===== config.mk =====
export PLATFORM = ihp-sg13g2
export DESIGN_NAME = branch_predictor
export DESIGN_NICKNAME = d
export VERILOG_FILES = /design/src/rtl/branch_predictor_pkg.sv /design/src/rtl/sat_counter2.sv /design/src/rtl/branch_predictor.sv
export SDC_FILE = /design/constraint.sdc
export NUM_CORES = 2
export LEC_CHECK = 0
export ABC_AREA = 1
export BUFFER_PORTS_ARGS = -buffer_cell sg13g2_buf_4
export CORE_ASPECT_RATIO = 0.75
export CORE_MARGIN = 24
export CORE_UTILIZATION = 55
export DETAILED_ROUTE_END_ITERATION = 10
export HOLD_SLACK_MARGIN = 0.12
export PLACE_DENSITY = 0.75
export SYNTH_ARGS = -nofsm -noshare
export SYNTH_HDL_FRONTEND = slang
export SYNTH_SLANG_ARGS = --single-unit

===== constraint.sdc =====
create_clock -name clk -period 3.1 [get_ports clk]
set_clock_uncertainty 0.05 [all_clocks]
set_input_delay 0.31 -clock clk [delete_from_list [all_inputs] [get_ports clk]]
set_output_delay 0.31 -clock clk [all_outputs]
set_load 0.05 [all_outputs]

===== src/rtl/branch_predictor_pkg.sv =====
// Shared definitions for the dynamic branch predictor: counter encodings,
// default sequential PC step and index-width helper.
package branch_predictor_pkg;

    // 2-bit saturating counter states; MSB set means predict taken.
    typedef enum logic [1:0] {
        CtrSnt = 2'b00,
        CtrWnt = 2'b01,
        CtrWt  = 2'b10,
        CtrSt  = 2'b11
    } ctr_e;

    // Core uses word addressing, so the next sequential PC is PC + 1.
    localparam int unsigned PC_STEP_DEFAULT = 1;

    // Number of index bits for a direct-mapped table of the given size.
    function automatic int unsigned calc_idx_bits(input int unsigned entries);
        int unsigned bits;
        bits = 0;
        while ((32'd1 << bits) < entries) begin
            bits = bits + 1;
        end
        return bits;
    endfunction

endpackage


===== src/rtl/sat_counter2.sv =====
// Combinational next-state function of a 2-bit saturating direction counter.
module sat_counter2
    import branch_predictor_pkg::*;
(
    input  logic [1:0] ctr_i,
    input  logic       taken_i,
    input  logic       force_st_i,
    output logic [1:0] ctr_o
);

    // Jumps pin the counter to strongly-taken; branches step toward the outcome.
    always_comb begin
        ctr_o = ctr_i;
        if (force_st_i) begin
            ctr_o = CtrSt;
        end else if (taken_i) begin
            if (ctr_i != CtrSt) begin
                ctr_o = ctr_i + 2'd1;
            end
        end else begin
            if (ctr_i != CtrSnt) begin
                ctr_o = ctr_i - 2'd1;
            end
        end
    end

endmodule


===== src/rtl/branch_predictor.sv =====
// Direct-mapped BTB with 2-bit counters: combinational IF lookup, EX-side
// training, misprediction/redirect generation and saturating perf counters.
module branch_predictor
    import branch_predictor_pkg::*;
#(
    parameter int unsigned XLEN    = 32,
    parameter int unsigned ENTRIES = 16,
    parameter int unsigned PC_STEP = PC_STEP_DEFAULT,
    parameter int unsigned CNT_W   = 16
) (
    input  logic             clk,
    input  logic             rst,
    input  logic             enable,
    input  logic [XLEN-1:0]  PC_IF,
    output logic             predTaken_IF,
    output logic [XLEN-1:0]  predTarget_IF,
    input  logic             update_EX,
    input  logic [XLEN-1:0]  updatePC_EX,
    input  logic             updateIsJump_EX,
    input  logic             updateTaken_EX,
    input  logic [XLEN-1:0]  updateTarget_EX,
    input  logic             predTaken_EX,
    input  logic [XLEN-1:0]  predTarget_EX,
    output logic             mispredict_EX,
    output logic [XLEN-1:0]  redirectPC_EX,
    output logic [CNT_W-1:0] perfBranches,
    output logic [CNT_W-1:0] perfMispredicts
);

    localparam int unsigned IDX_BITS = calc_idx_bits(ENTRIES);
    localparam int unsigned TAG_BITS = XLEN - IDX_BITS;

    logic                valid_q  [ENTRIES];
    logic [TAG_BITS-1:0] tag_q    [ENTRIES];
    logic [XLEN-1:0]     target_q [ENTRIES];
    logic [1:0]          ctr_q    [ENTRIES];

    logic [CNT_W-1:0] branches_q, branches_d;
    logic [CNT_W-1:0] mispredicts_q, mispredicts_d;

    logic [IDX_BITS-1:0] idx_if, idx_ex;
    logic [TAG_BITS-1:0] tag_if, tag_ex;
    logic                hit_if, hit_ex;
    logic                upd_en;
    logic                entry_we, target_we;
    logic [1:0]          ctr_cur, ctr_nxt;

    assign idx_if = PC_IF[IDX_BITS-1:0];
    assign tag_if = PC_IF[XLEN-1:IDX_BITS];
    assign idx_ex = updatePC_EX[IDX_BITS-1:0];
    assign tag_ex = updatePC_EX[XLEN-1:IDX_BITS];

    // Fetch-side lookup; reads pre-update table contents (no bypass).
    always_comb begin
        hit_if        = valid_q[idx_if] && (tag_q[idx_if] == tag_if);
        predTaken_IF  = enable && rst && hit_if && ctr_q[idx_if][1];
        predTarget_IF = predTaken_IF ? target_q[idx_if] : PC_IF + XLEN'(PC_STEP);
    end

    // Resolution-side decode: hit detection and which fields to write.
    always_comb begin
        upd_en    = update_EX && rst;
        hit_ex    = valid_q[idx_ex] && (tag_q[idx_ex] == tag_ex);
        // A fresh allocation starts from WNT so a taken branch lands on WT.
        ctr_cur   = hit_ex ? ctr_q[idx_ex] : CtrWnt;
        entry_we  = upd_en && (hit_ex || updateTaken_EX);
        target_we = upd_en && (updateTaken_EX || (hit_ex && updateIsJump_EX));
    end

    sat_counter2 u_sat_counter2 (
        .ctr_i      (ctr_cur),
        .taken_i    (updateTaken_EX),
        .force_st_i (updateIsJump_EX),
        .ctr_o      (ctr_nxt)
    );

    // Flush request and the correct next PC for the hazard logic.
    always_comb begin
        mispredict_EX = rst && update_EX &&
                        ((predTaken_EX != updateTaken_EX) ||
                         (updateTaken_EX && (predTarget_EX != updateTarget_EX)));
        redirectPC_EX = updateTaken_EX ? updateTarget_EX
                                       : updatePC_EX + XLEN'(PC_STEP);
    end

    // Saturating performance counter next-state.
    always_comb begin
        branches_d    = branches_q;
        mispredicts_d = mispredicts_q;
        if (update_EX && (branches_q != {CNT_W{1'b1}})) begin
            branches_d = branches_q + 1'b1;
        end
        if (mispredict_EX && (mispredicts_q != {CNT_W{1'b1}})) begin
            mispredicts_d = mispredicts_q + 1'b1;
        end
    end

    // Valid/counter state and perf counters; cleared in one cycle on reset.
    always_ff @(posedge clk) begin
        if (!rst) begin
            for (int i = 0; i < ENTRIES; i++) begin
                valid_q[i] <= 1'b0;
                ctr_q[i]   <= CtrWnt;
            end
            branches_q    <= '0;
            mispredicts_q <= '0;
        end else begin
            if (entry_we) begin
                valid_q[idx_ex] <= 1'b1;
                ctr_q[idx_ex]   <= ctr_nxt;
            end
            branches_q    <= branches_d;
            mispredicts_q <= mispredicts_d;
        end
    end

    // Tags and targets are don't-care after reset, so they carry no reset.
    always_ff @(posedge clk) begin
        if (entry_we) begin
            tag_q[idx_ex] <= tag_ex;
        end
        if (target_we) begin
            target_q[idx_ex] <= updateTarget_EX;
        end
    end

    assign perfBranches    = branches_q;
    assign perfMispredicts = mispredicts_q;

endmodule


==> impl_metrics.ini <==
[routing]
routedWlPerCell_um = 34.3
drc = 0
vias_per_cell = 6.57
drt_iter0_markers = 4960
wl_mm = 282
vias = 53900
antenna_left = 0
dr.pass1.iters = 6

[sta]
hold_violations = 0
final.setup.worst_slack_ns = -0.594
setup_viol = 359
drv_slew = 0
grt_setup_unrepaired = true
finalCriticalPeriod_ns = 3.69
min_period_over_period_pct = 119
tightest_slew_ns = 0.362
fmax_ghz = 0.271
drv_fanout = 1
slew_headroom_pct = 85.6

[synthesis]
synth_area_um2 = 94100
ys_seq_elements = 1040
seq_area_frac_synth_pct = 54.1
syn_inst = 5982
ys_warn_count = 1
synth_cell_types = 34
synth.avg_cell_area_um2 = 15.7

[pwr]
p_leak_uw = 3.74
p_per_area_nw_per_um2 = 299
intPower_uw = 30300
p_sw_uw = 7290
combPwrFrac_pct = 9.3
clkPwrFrac_pct = 34.1
p_sw_share_pct = 19.4
p_seq_share_pct = 56.6
power.total_uw = 37500
irDropWorstVdd_v = 0.00960

[outcome]
status = complete, but fails checks
violations = fanout limit, setup timing

[floorplanning]
start_util_pct = 55.5
io_pins = 233
dieArea_um2 = 214000
die_w_um = 526
core_area_um2 = 170000
nWellTaps = 0
row_count = 94
die_h_um = 406

[job]
maxCapViolations = 0

[clocking]
cts_buffers = 179
clock_sinks = 1040
clk_latency_ns = 0.42
clk_pin_slew_ns = 0.02
cts_root_buf = buf_16
h-tree-depth = 5
tritoncts = done
ctsLongestPathBuffers = 4

[final_layout]
layout-drive-gt1-share_pct = 14.4
fillers = 7193
area_growth_pct = 33.6
num-nets-final = 8345
final_cells = 8210
seqCellArea_um2 = 50900
antenna_cells = 0
final_util_pct = 74.1
multi_input_area_um2 = 37600

[global_route]
grt_overflow = 0
grt_pass1_wl_mm = 406
antenna_found_initial = 0
grt_pass1_vias = 51600
grt_max_degree = 17
grt_usage_pct = 16.4

[critical_path]
cp-end-kind = output pin
r2r_slack_ns = 0.19
arrival_ns = 3.33
critPathLaunchType = input port
crit_required_ns = 2.74
worstSetupPathType = in -> out
path_max_fanout = 3

[hold_path]
hp-class = in -> reg

[place]
dp_hpwl_mm = 215
place_congestion = 0.583
post-place-ws_ns = -0.673
portBuffers = 232
place_inst = 7851
[Yosys cell counts]
cell type	n	area [um^2]
tiehi	1	7.26
inv_1	195	1060
xor2_1	8	116
nand2b_1	31	281
buf_2	187	1700
nor4_1	31	337
buf_8	7	165
nand2b_2	2	29.0
nor2_2	1	10.9
and3_1	10	127
nor3_2	10	163
nand3_1	303	2750
dfrbpq_1	1040	50900
nand2_1	1193	8660
or2_1	2	18.1
a21oi_1	476	4320
a21o_1	37	470
buf_1	341	2470
a221oi_1	56	813
o21ai_1	821	7450
nor3_1	46	417
inv_2	1	7.26
buf_4	55	798
nand3b_1	4	50.8
inv_4	1	10.9
a22oi_1	585	6350
nor2b_1	26	236
xnor2_1	25	363
nand2_2	4	43.5
and4_1	2	29.0
and2_1	30	272
nand4_1	89	969
nor2_1	355	2580
or4_1	7	102
[kinds of logic after synthesis]
| group | share of synthesized area [%] |
|---|---|
| flops | 54.1 |
| buf+inv | 6.60 |
| xor+xnor | 0.509 |
| other cells | 0.00771 |
| compound gates | 20.6 |
| simple gates | 18.1 |
[metrics by stage]
step | hold slack (ns) | TNS, ns | cell area [um^2]
3_3_place_gp | 0.226 | -427.22 | 113000
6_report | 0.187 | -20.55 | 126000
3_5_place_dp | 0.230 | -488.32 | 113000
5_1_grt | 0.136 | -29.40 | 126000
2_1_floorplan | 0.216 | 0 | 102000
4_1_cts | 0.121 | -3.78 | 124000
[per-layer routing]
| metal | wire length, um | GRT usage [%] | part of all wire, % |
|---|---|---|---|
| Metal3 | 130000 | 27.7 | 46 |
| Metal5 | 2750 | 0.384 | 0.97 |
| Metal4 | 28800 | 2.47 | 10 |
| Metal2 | 120000 | 35.8 | 43 |
[power groups by stage]
stage / logic (uW) / registers [uW] / clock network [uW]
5_1_grt: 3800 / 21400 / 13200
3_5_place_dp: 3120 / 21300 / 0
6_report: 3500 / 21300 / 12800
3_3_place_gp: 3000 / 21300 / 0
2_1_floorplan: 1960 / 21000 / 0
4_1_cts: 3260 / 21200 / 12700
[area by class of cell]
type                    instances  area share (%)
flip-flops and latches       1040            40.5
clock buffers                 181            6.53
repair buffers               1598            16.1
inverters                     197           0.899
multi-input cells            4154            29.9
tie cells                    1040            6.00
[state kept, by name (all words and copies together) (netlist names)]
name             cells
ctr_q               32
perfBranches        16
perfMispredicts     16
tag_q              448
target_q           512
valid_q             16
[critical path: stages]
cell	delay, ns
buf_16	0.05
nand2_2	0.08
nor2_2	0.11
nand2_2	0.09
nor2_2	0.09
buf_2	0.10
nand2_2	0.09
nor3_2	0.17
nand4_1	0.28
buf_4	0.16
nor3_2	0.10
buf_8	0.11
nand4_1	0.14
nor3_2	0.13
nand4_1	0.18
buf_4	0.15
nor3_2	0.13
buf_1	0.11
nand3_1	0.11
nor2_2	0.16
nand2_2	0.08
nand2_1	0.05
nand3_1	0.09
o21ai_1	0.07
buf_4	0.17
[worst paths after layout]
path | from | cells after the start | end
hold reg to reg | target_q[13][2] | 2 | target_q[13][2]
setup reg to reg | tag_q[3][8] | 21 | target_q[12][8]
hold / removal | updateTarget_EX[26] | 3 | target_q[6][26]
setup / recovery | updatePC_EX[2] | 25 | redirectPC_EX[28]
[timing repair]
item,CTS,global route
gates resized for setup,207,230
hold buffers,23,0
setup buffers,175,56
endpoints found under the setup margin,629,1052
pin swaps,69,130
endpoints found under the hold margin,40,0
gates cloned,0,0
[cells in the final DEF, fill, tap and decap left out, types with 19 or more instances in the layout]
| master | instances |
|---|---|
| and2_1 | 27 |
| nor2b_1 | 21 |
| nand2b_1 | 26 |
| nor3_1 | 37 |
| nand2_2 | 42 |
| a21oi_1 | 454 |
| tiehi | 1040 |
| nor2_1 | 328 |
| a221oi_1 | 56 |
| buf_1 | 742 |
| buf_16 | 227 |
| xnor2_1 | 25 |
| nor3_2 | 19 |
| a22oi_1 | 585 |
| a21oi_2 | 22 |
| o21ai_1 | 821 |
| buf_4 | 375 |
| dlygate4sd3_1 | 23 |
| a21o_1 | 31 |
| nand2_1 | 1155 |
| nand3_1 | 303 |
| buf_8 | 225 |
| nor2_2 | 28 |
| nand4_1 | 89 |
| inv_1 | 179 |
| buf_2 | 187 |
| dfrbpq_1 | 1040 |
No activity file was read; power rests on OpenSTA's default activity.
